[src/rtl/cache_arbiter.sv]
// Arbitrates the I-cache and D-cache miss paths onto one physical-memory line port.
// Define ARBITER_ROUND_ROBIN_EN for alternating tie-breaks; otherwise the D-cache has fixed priority.
module cache_arbiter #(
  parameter int LINE_WIDTH = 256,
  parameter int ADDR_WIDTH = 32
) (
  input  logic                  clk,
  input  logic                  rst,

  input  logic                  icache_pmem_read,
  input  logic [ADDR_WIDTH-1:0] icache_pmem_address,
  output logic [LINE_WIDTH-1:0] icache_pmem_rdata,
  output logic                  icache_pmem_resp,

  input  logic                  dcache_pmem_read,
  input  logic                  dcache_pmem_write,
  input  logic [ADDR_WIDTH-1:0] dcache_pmem_address,
  input  logic [LINE_WIDTH-1:0] dcache_pmem_wdata,
  output logic [LINE_WIDTH-1:0] dcache_pmem_rdata,
  output logic                  dcache_pmem_resp,

  output logic                  pmem_read,
  output logic                  pmem_write,
  output logic [ADDR_WIDTH-1:0] pmem_address,
  output logic [LINE_WIDTH-1:0] pmem_wdata,
  input  logic [LINE_WIDTH-1:0] pmem_rdata,
  input  logic                  pmem_resp
);

  localparam logic [1:0] IDLE    = 2'd0;
  localparam logic [1:0] SERVE_I = 2'd1;
  localparam logic [1:0] SERVE_D = 2'd2;

  logic [1:0] state;
  logic [1:0] state_next;
  logic       i_req;
  logic       d_req;
  logic       grant_d;

  assign i_req = icache_pmem_read;
  assign d_req = dcache_pmem_read | dcache_pmem_write;

`ifdef ARBITER_ROUND_ROBIN_EN
  logic last_grant_d;

  // A tie goes to whoever was not granted last; a lone request always wins.
  assign grant_d = d_req & (~i_req | ~last_grant_d);

  always_ff @(posedge clk) begin
    if (!rst) begin
      last_grant_d <= 1'b0;
    end else if (state == IDLE && (i_req || d_req)) begin
      last_grant_d <= grant_d;
    end
  end
`else
  assign grant_d = d_req;
`endif

  always_comb begin
    state_next = state;
    case (state)
      IDLE: begin
        if (i_req || d_req) state_next = grant_d ? SERVE_D : SERVE_I;
      end
      SERVE_I, SERVE_D: begin
        if (pmem_resp) state_next = IDLE;
      end
      default: state_next = IDLE;
    endcase
  end

  // NOTE: sequential state uses non-blocking assignments so every flop samples pre-edge values.
  always_ff @(posedge clk) begin
    if (!rst) begin
      state <= IDLE;
    end else begin
      state <= state_next;
    end
  end

  // NOTE: every output gets a default first, so no path through the case can infer a latch.
  always_comb begin
    pmem_read         = 1'b0;
    pmem_write        = 1'b0;
    pmem_address      = '0;
    pmem_wdata        = '0;
    icache_pmem_resp  = 1'b0;
    dcache_pmem_resp  = 1'b0;
    icache_pmem_rdata = '0;
    dcache_pmem_rdata = '0;
    case (state)
      SERVE_I: begin
        pmem_read         = 1'b1;
        pmem_address      = icache_pmem_address;
        icache_pmem_resp  = pmem_resp;
        icache_pmem_rdata = pmem_rdata;
        dcache_pmem_rdata = pmem_rdata;
      end
      SERVE_D: begin
        // Write wins if a misbehaving D-cache raises both strobes.
        pmem_read         = dcache_pmem_read & ~dcache_pmem_write;
        pmem_write        = dcache_pmem_write;
        pmem_address      = dcache_pmem_address;
        pmem_wdata        = dcache_pmem_wdata;
        dcache_pmem_resp  = pmem_resp;
        icache_pmem_rdata = pmem_rdata;
        dcache_pmem_rdata = pmem_rdata;
      end
      default: ;
    endcase
  end

`ifndef SYNTHESIS
  always @(posedge clk) begin
    if (rst) begin
      assert (!(dcache_pmem_read && dcache_pmem_write));
      assert (!(state == SERVE_I && !i_req));
      assert (!(state == SERVE_D && !d_req));
    end
  end
`endif

endmodule

[config.mk]
export PLATFORM = asap7
export DESIGN_NAME = cache_arbiter
export DESIGN_NICKNAME = d
export VERILOG_FILES = /design/src/rtl/cache_arbiter.sv
export SDC_FILE = /design/constraint.sdc
export NUM_CORES = 1
export LEC_CHECK = 0
export BUFFER_PORTS_ARGS = -buffer_cell BUFx2_ASAP7_75t_R
export CAP_MARGIN = 10
export CORE_AREA = 1 1 46 46.2
export CORNER = WC
export CTS_CLUSTER_DIAMETER = 5
export DETAILED_ROUTE_END_ITERATION = 16
export DIE_AREA = 0 0 47 47.2
export GPL_TIMING_DRIVEN = 0
export SLEW_MARGIN = 20
export SYNTH_ARGS = -nofsm -noshare
export SYNTH_HDL_FRONTEND = slang
export SYNTH_SLANG_ARGS = --single-unit
[constraint.sdc]
# times in ps, capacitances in fF
create_clock -name clk -period 445 [get_ports clk]
set_clock_uncertainty 15 [all_clocks]
set_input_delay 66.75 -clock clk [delete_from_list [all_inputs] [get_ports clk]]
set_output_delay 66.75 -clock clk [all_outputs]
set_load 0.5 [all_outputs]
==> impl_metrics.tcl, run 1 <==
set metrics [dict create \
    htreeDepth 1 \
    wl_per_cell_um 7.36 \
    grt_pass1_wl_um 22900 \
    vias 18100 \
    dieArea_mm2 0.00222 \
    setup_violations 794 \
    fin_total_pwr_uw 713 \
    hold_violations 0 \
    n_fill_cell 7922 \
    grt_overflow 0 \
    die_y_um 47.2 \
    rows 167 \
    pwr_density_cell_mw_per_mm2 3090 \
    violations "negative setup slack" \
    fin_nets 2926 \
    ys_types 19 \
    top_register "state" \
    wl_m3_um 8290 \
    drc 0 \
    worstPathMaxFanout 6 \
    cts.clk_slew.worst_paths_ps 9 \
    port-buffer-count 1385 \
    fmax_ghz 1.97 \
    start_util_pct 3.90 \
    pre_cts_ws_ps -131 \
    syn_avg_cell_area_um2 0.0866 \
    hold_class "in -> reg" \
    die_w_um 47 \
    syn_area_um2 78.9 \
    final.period_utilization_pct 114 \
    largest_reg_flops 2 \
    ant_nets 0 \
    status "finished with violations" \
    reg2reg_to "state[1]" \
    slew_violations 0 \
    cts_tree "done" \
    gp_congestion 0.776 \
    vias_per_cell 6.55 \
    clock_latency_ps 48 \
    cp.required_ps 363 \
    synth_seq_cells 2 \
    final_core_util_pct 11.4 \
    insertedDiodeCount 0 \
    syn_inst 912 \
    crit_path_end_kind "primary output" \
    wirelength_um 20300 \
    io_pins 1386 \
    yosysWarnings 1 \
    cp-start-kind "flop" \
    finalCriticalPeriod_ps 507 \
    r2r_start "state[0]" \
    cts_buffers 3 \
    r2r_slack_ps 115 \
    grt.total_usage_pct 10.3 \
    cts.sinks 2 \
    cts_root_buf "BUFx16f" \
    syn_nets 1494 \
    cap_viol_max_count 0 \
    cp_data_arrival_time_ps 425 \
    r2r.worst_path.cells 5 \
    max_slew_margin_pct 75.2 \
    area_growth_pct 192 \
    path_class "reg -> out" \
    dr.max_layer_used "M7" \
    clock_path_buffers 2 \
    vdd_drop_max_mv 0.941 \
    holdPathEnd "state[1]" \
    first_pass_iters 4 \
    drive_above_1_share_pct 88.4 \
    top_regs "state x2" \
    fin_ws_ps -62.1 \
    min_from "rst" \
    drt-m2-wl_um 5640 \
    worstMarginPinSlew_ps 79.4 \
    drt-initial-drc-count 204 \
    seq_area_frac_synth_pct 0.739 \
    grt_max_degree 11 \
    p_leak_nw 4460 \
    core_mm2 0.00203 \
    hpwlAfterDp_um 19200 \
    m4_length_um 4450 \
    rsz0062_at_grt "yes" \
    min_delay_path_depth 2 \
    grt_pass1_vias 15500 \
]
stage by stage:
stage	TNS (ps)	area [um2]	hold slack (ps)	instances
floorplan	0	78.9	55.9	912
global placement	-33252	192	85.6	2715
detailed placement	-33810	192	86.8	2715
CTS	-31413	214	34.4	2744
global route	-40884	231	37.1	2760
finish	-27341	231	37.9	2760
cell families (layout without fill, tap and decap cells):
kind of cell | count (synthesis) | in the layout | synth area share, %
AND/OR/NAND/NOR | 523 | 523 | 58.0
buffers and inverters | 352 | 1782 | 34.9
AO/OA/AOI/OAI | 34 | 34 | 6.13
flip-flops | 2 | 2 | 0.739
XOR/XNOR | 1 | 1 | 0.203
worst max path at each step:
| stage | from | endpoint | cells after the start | slack (ps) |
|---|---|---|---|---|
| 2_1_floorplan | state[1] | icache_pmem_rdata[100] | 5 | 66 |
| 3_3_place_gp | state[1] | icache_pmem_rdata[92] | 6 | -129 |
| 3_5_place_dp | state[1] | icache_pmem_rdata[92] | 6 | -131 |
| 4_1_cts | state[1] | icache_pmem_rdata[132] | 7 | -68 |
| 5_1_grt | state[1] | icache_pmem_rdata[204] | 7 | -79 |
| 6_report | state[1] | icache_pmem_rdata[237] | 8 | -62 |
area by class of cell:
class	count	area, um2	share of cell area (%)
Timing Repair Buffer	1427	117	50.7
Multi-Input combinational cell	558	61.6	26.7
Buffer	348	37.9	16.5
Tap cell	418	12.2	5.29
Clock buffer	3	0.962	0.417
Sequential cell	2	0.583	0.253
Inverter	4	0.248	0.108
report_power, final:
group | switching [mW] | leakage (nW) | internal, mW
logic | 0.282 | 4430 | 0.380
registers | 0.000193 | 5.56 | 0.00457
clock network | 0.00540 | 21.2 | 0.0361
total | 0.288 | 4460 | 0.420
critical path: stages (launching register included):
cell and delay (ps):
DFFHQNx1 83, XOR2x2 70, BUFx6f 38, BUFx12f 35, BUFx12f 31, BUFx12f 28, AND2x4 35, BUFx6f 26
BUFx6f 20
cells in the final DEF (no fill, tap or decap), drive strengths merged:
cell    netlist  final
INV           4      4
AND3        259    259
OA211         1      1
AO21          1      1
AO22         32     32
AND2        259    259
BUF         348   1778
NOR2          1      1
DFFHQN        2      2
OR3           1      1
NAND2         1      1
AND4          2      2
XOR2          1      1
synthesized netlist by cell type (all sizes together):
library cell,count,area (um2)
BUF,348,27.4
AND2,259,22.7
AND3,259,22.7
AO22,32,4.64
INV,4,0.190
AND4,2,0.204
DFFHQN,2,0.583
AO21,1,0.0875
NAND2,1,0.0875
NOR2,1,0.0875
OA211,1,0.117
OR3,1,0.0875
XOR2,1,0.160
layer usage:
layer  up-vias  global-route usage, %
M1        5575                      -
M2        8799                   16.4
M3        2645                   18.4
M4         987                   11.4
M5          60                   4.61
M6           8                  0.712
M7           -                      0
what timing repair did:
action / in CTS / in global routing
endpoints found under the hold margin: 0 / 0
hold buffers: 0 / 0
resized for setup: 417 / 362
endpoints found under the setup margin: 792 / 802
cloned: 6 / 13
setup buffers: 20 / 3
pin swaps: 44 / 27
Note: power is estimated with default switching activity, not from simulation.
==> run 2, diff against run 1 <==
- BUFFER_PORTS_ARGS: -buffer_cell BUFx2_ASAP7_75t_R -> -buffer_cell BUFx4_ASAP7_75t_R
- SKIP_LAST_GASP: default -> 1
- SLEW_MARGIN: 20 -> default
==> impl_metrics.tcl, run 2 (synthesis gave the netlist of run 1 again) <==
set metrics [dict create \
    grt_pass1_vias 15700 \
    rsz0062_at_grt "yes" \
    worstSetupEndpoint "icache_pmem_rdata[37]" \
    top_register "state" \
    vias_per_cell 6.54 \
    drc 0 \
    p_leak_nw 6080 \
    gp_congestion 0.748 \
    area_growth_pct 249 \
    setup_violations 800 \
    hold_violations 0 \
    wirelength_um 20400 \
    largest_reg_flops 2 \
    start_util_pct 3.90 \
    violations "negative setup slack" \
    fin_nets 2933 \
    drt-m2-wl_um 5660 \
    grt_pass1_wl_um 23100 \
    htreeDepth 1 \
    wl_per_cell_um 7.36 \
    final.period_utilization_pct 116 \
    postPlaceCellArea_um2 232 \
    cp-start-kind "flop" \
    fin_ws_ps -69.6 \
    reg2reg_to "state[1]" \
    r2r.worst_path.cells 7 \
    cts_tree "done" \
    vdd_drop_max_mv 1.08 \
    drive_above_1_share_pct 88.8 \
    dieArea_mm2 0.00222 \
    worstPathMaxFanout 10 \
    insertedDiodeCount 0 \
    status "finished with violations" \
    drt-initial-drc-count 215 \
    n_fill_cell 7862 \
    grt_overflow 0 \
    slew_violations 0 \
    stdcell_count 2767 \
    finalCriticalPeriod_ps 515 \
    clock_latency_ps 48 \
    grt.total_usage_pct 10.4 \
    fmax_ghz 1.94 \
    r2r_slack_ps 104 \
    io_pins 1386 \
    cp.required_ps 363 \
    m4_length_um 4470 \
    die_w_um 47 \
    grt_max_degree 11 \
    top_regs "state x2" \
    hpwlAfterDp_um 19200 \
    first_pass_iters 4 \
    crit_path_end_kind "primary output" \
    port-buffer-count 1385 \
    cts_root_buf "BUFx16f" \
    cts.sinks 2 \
    layout_commonest_cell "BUFx4" \
    cap_viol_max_count 0 \
    ant_nets 0 \
    rows 167 \
    pwr_density_cell_mw_per_mm2 3080 \
    cts_buffers 3 \
    clock_path_buffers 2 \
    core_mm2 0.00203 \
    r2r_start "state[1]" \
    vias 18100 \
    path_class "reg -> out" \
    wl_m3_um 8270 \
    layout_common_cells "BUFx4 (1,223), BUFx6f (277), AND3x1 (250)" \
    cp_data_arrival_time_ps 433 \
    die_y_um 47.2 \
    max_slew_margin_pct 77.7 \
    final_cell_area_um2 276 \
    startpoint "state[0]" \
    cts.clk_slew.worst_paths_ps 9 \
    min_from "rst" \
    worstMarginPinSlew_ps 71.3 \
    dp_cells 2715 \
    hold_class "in -> reg" \
]
[run 2: report_power, final]
group	internal [mW]	switching (mW)	total [mW]
registers	0.00457	0.000170	0.00475
clock network	0.0361	0.00537	0.0415
logic	0.511	0.286	0.803
total	0.552	0.291	0.849
[run 2: cell type report]
cell class	count	area, um2	share of cell area, %
timing repair buffer	1436	159	57.7
multi-input combinational	558	61.3	22.2
buffer	346	41.3	15.0
tap	418	12.2	4.42
clock buffer	3	0.962	0.349
sequential	2	0.583	0.211
inverter	4	0.277	0.100
[run 2: critical path, cell delays in order (launching register included)]
cell	delay, ps
DFFHQNx1	82
XOR2x2	73
BUFx6f	40
BUFx12f	39
BUFx12f	34
AND2x2	39
BUFx2	30
BUFx4	36
[run 2: repair_timing]
item / in CTS / in global routing
resized for setup: 521 / 411
endpoints found under the setup margin: 798 / 803
hold buffers: 0 / 0
gates cloned: 17 / 9
pin swaps: 46 / 31
setup buffers: 18 / 7
[run 2: how the worst min path moves through the flow]
stage	depth (start not counted)	end	slack, ps
floorplan	1	state[1]	56
global placement	2	state[1]	97
detailed placement	2	state[1]	98
CTS	2	state[1]	44
global route	2	state[1]	47
finish	2	state[1]	48
[run 2: metrics by stage]
stage | hold slack, ps | power [mW] | setup WS [ps] | util, % | setup TNS [ps]
final | 47.8 | 0.849 | -69.6 | 13.6 | -30159
after global routing | 47.2 | 0.880 | -84.0 | 13.6 | -41046
after CTS | 44.2 | 0.798 | -71.8 | 12.8 | -37484
after detailed placement | 97.9 | 0.649 | -118 | 11.5 | -27759
after global placement | 97.4 | 0.649 | -117 | 11.5 | -26490
after floorplan | 55.9 | 0.193 | 66.2 | - | 0
[run 2: per-layer routing]
metal	vias up	share of wire [%]	global-route usage (%)
M1	5589	-	-
M5	42	9.0	4.73
M2	8917	28	16.4
M7	-	0.025	0
M3	2554	41	18.6
M6	12	0.63	0.604
M4	978	22	11.7
==> run 3, diff against run 2 <==
- CTS_BUF_LIST: default -> BUFx4_ASAP7_75t_R BUFx8_ASAP7_75t_R
- GPL_TIMING_DRIVEN: 0 -> default
==> impl_metrics.tcl, run 3 (synthesis gave the netlist of run 1 again) <==
set metrics [dict create \
    status "finished with violations" \
    violations "negative setup slack" \
    worstPathMaxFanout 10 \
    port-buffer-count 1385 \
    setup_violations 800 \
    stdcell_count 2445 \
    setup_tns_ps -60350 \
    swShare_pct 36.7 \
    htreeDepth 1 \
    insertedDiodeCount 0 \
    top_regs "state x2" \
    drive_above_1_share_pct 86.6 \
    crit_path_end_kind "primary output" \
    vias_per_cell 6.43 \
    fin_total_pwr_uw 644 \
    rsz0062_at_grt "yes" \
    cts_buffers 3 \
    hpwlAfterDp_um 18900 \
    layout_commonest_cell "BUFx4" \
    hold-worst-slack_ps 36.4 \
    grt_overflow 0 \
    cpPeakStageDelay_ps 77 \
    worstMarginPinSlew_ps 133 \
    fin_nets 2610 \
    pwr-share-seq_pct 0.7 \
    fmax_ghz 1.84 \
    gp_congestion 0.649 \
    dp_cells 2413 \
    largest_reg_flops 2 \
    pwr-share-clk_pct 3.8 \
    cp_cell_sequence "BUFx6f > XOR2x2 > BUFx12f > BUFx6f > BUFx12f > AND2x2 > BUFx4" \
    clock_path_buffers 2 \
    wl_per_cell_um 8.07 \
    drt-initial-drc-count 194 \
    rows 167 \
    p_int_uw 403 \
    finalCriticalPeriod_ps 544 \
    wirelength_um 19700 \
    fin_ws_ps -99.2 \
    path_class "reg -> out" \
    cts_tree "done" \
    layout_common_cells "BUFx4 (1,337), AND3x1 (259), AND2x2 (208)" \
    hold_buffers 0 \
    slowest_stage "DFFHQNx1" \
    hold_violations 0 \
    core_mm2 0.00203 \
    dieArea_mm2 0.00222 \
    grt_pass1_vias 13900 \
    drc 0 \
    p_leak_nw 4500 \
    io_pins 1386 \
    final.period_utilization_pct 122 \
    cts_root_buf "BUFx8" \
    cts.clk_slew.worst_paths_ps 13 \
    vdd_drop_max_mv 0.866 \
    first_pass_iters 4 \
    grt_max_degree 61 \
    cp-start-kind "flop" \
    pwr_density_cell_mw_per_mm2 2910 \
    die_w_um 47 \
    cts.sinks 2 \
    max_slew_margin_pct 58.5 \
    hold_class "in -> reg" \
    top_register "state" \
    start_util_pct 3.90 \
    area_growth_pct 180 \
    cap_viol_max_count 0 \
    combPwrFrac_pct 95.5 \
    cp.required_ps 363 \
    slew_violations 0 \
    die_y_um 47.2 \
    ant_nets 0 \
    p_sw_uw 236 \
    final_core_util_pct 10.9 \
    cp_data_arrival_time_ps 462 \
    grt.total_usage_pct 10.0 \
    grt_pass1_wl_um 22100 \
    vias 15700 \
    clock_latency_ps 59 \
]
-- run 3: area by class of cell --
cell class                 instances  area [um2]
fill                            7825        1800
timing repair buffer            1459         154
multi-input combinational        558        53.8
tap                              418        12.2
clock buffer                       4       0.627
sequential                         2       0.612
inverter                           4       0.248
-- run 3: worst max-delay path, delay by kind of cell (launching register included) --
kind          cells  cell delay [ps]
xor+xnor          1               74
buf+inv           5              195
simple gates      1               46
flops             1               77
-- run 3: worst paths after layout --
path	startpoint	end	depth (start not counted)	slack (ps)
hold reg to reg	state[1]	state[0]	3	156
setup / recovery	state[1]	dcache_pmem_rdata[40]	7	-99
setup reg to reg	state[1]	state[1]	6	54
hold / removal	rst	state[1]	2	36
-- run 3: power groups by stage --
stage          sequential (mW)  clock, mW  combinational (mW)
6_report               0.00474     0.0245               0.615
5_1_grt                0.00476     0.0250               0.642
4_1_cts                0.00479     0.0244               0.588
3_5_place_dp           0.00488          0               0.580
3_3_place_gp           0.00487          0               0.579
2_1_floorplan          0.00497          0               0.188
-- run 3: layer usage --
| metal | track usage [%] | vias up | wire (um) |
|---|---|---|---|
| M4 | 16.1 | 940 | 5630 |
| M3 | 17.7 | 2218 | 7920 |
| M2 | 11.7 | 7553 | 4240 |
| M1 | - | 4944 | - |
| M5 | 4.44 | 52 | 1700 |
| M6 | 0.895 | 4 | 220 |
| M7 | 0.0773 | - | 19 |
-- run 3: stage by stage --
stage / area [um2] / worst slack, ps
after global routing: 221 / -109
after global placement: 210 / -58.5
final: 221 / -99.2
after detailed placement: 210 / -61.4
after CTS: 212 / -94.6
after floorplan: 78.9 / 66.2
-- run 3: what timing repair did --
action	4_1_cts	5_1_grt
pin swaps	1	23
endpoints found under the setup margin	800	800
gates resized for setup	21	187
setup buffers	1	17
cloned	1	9
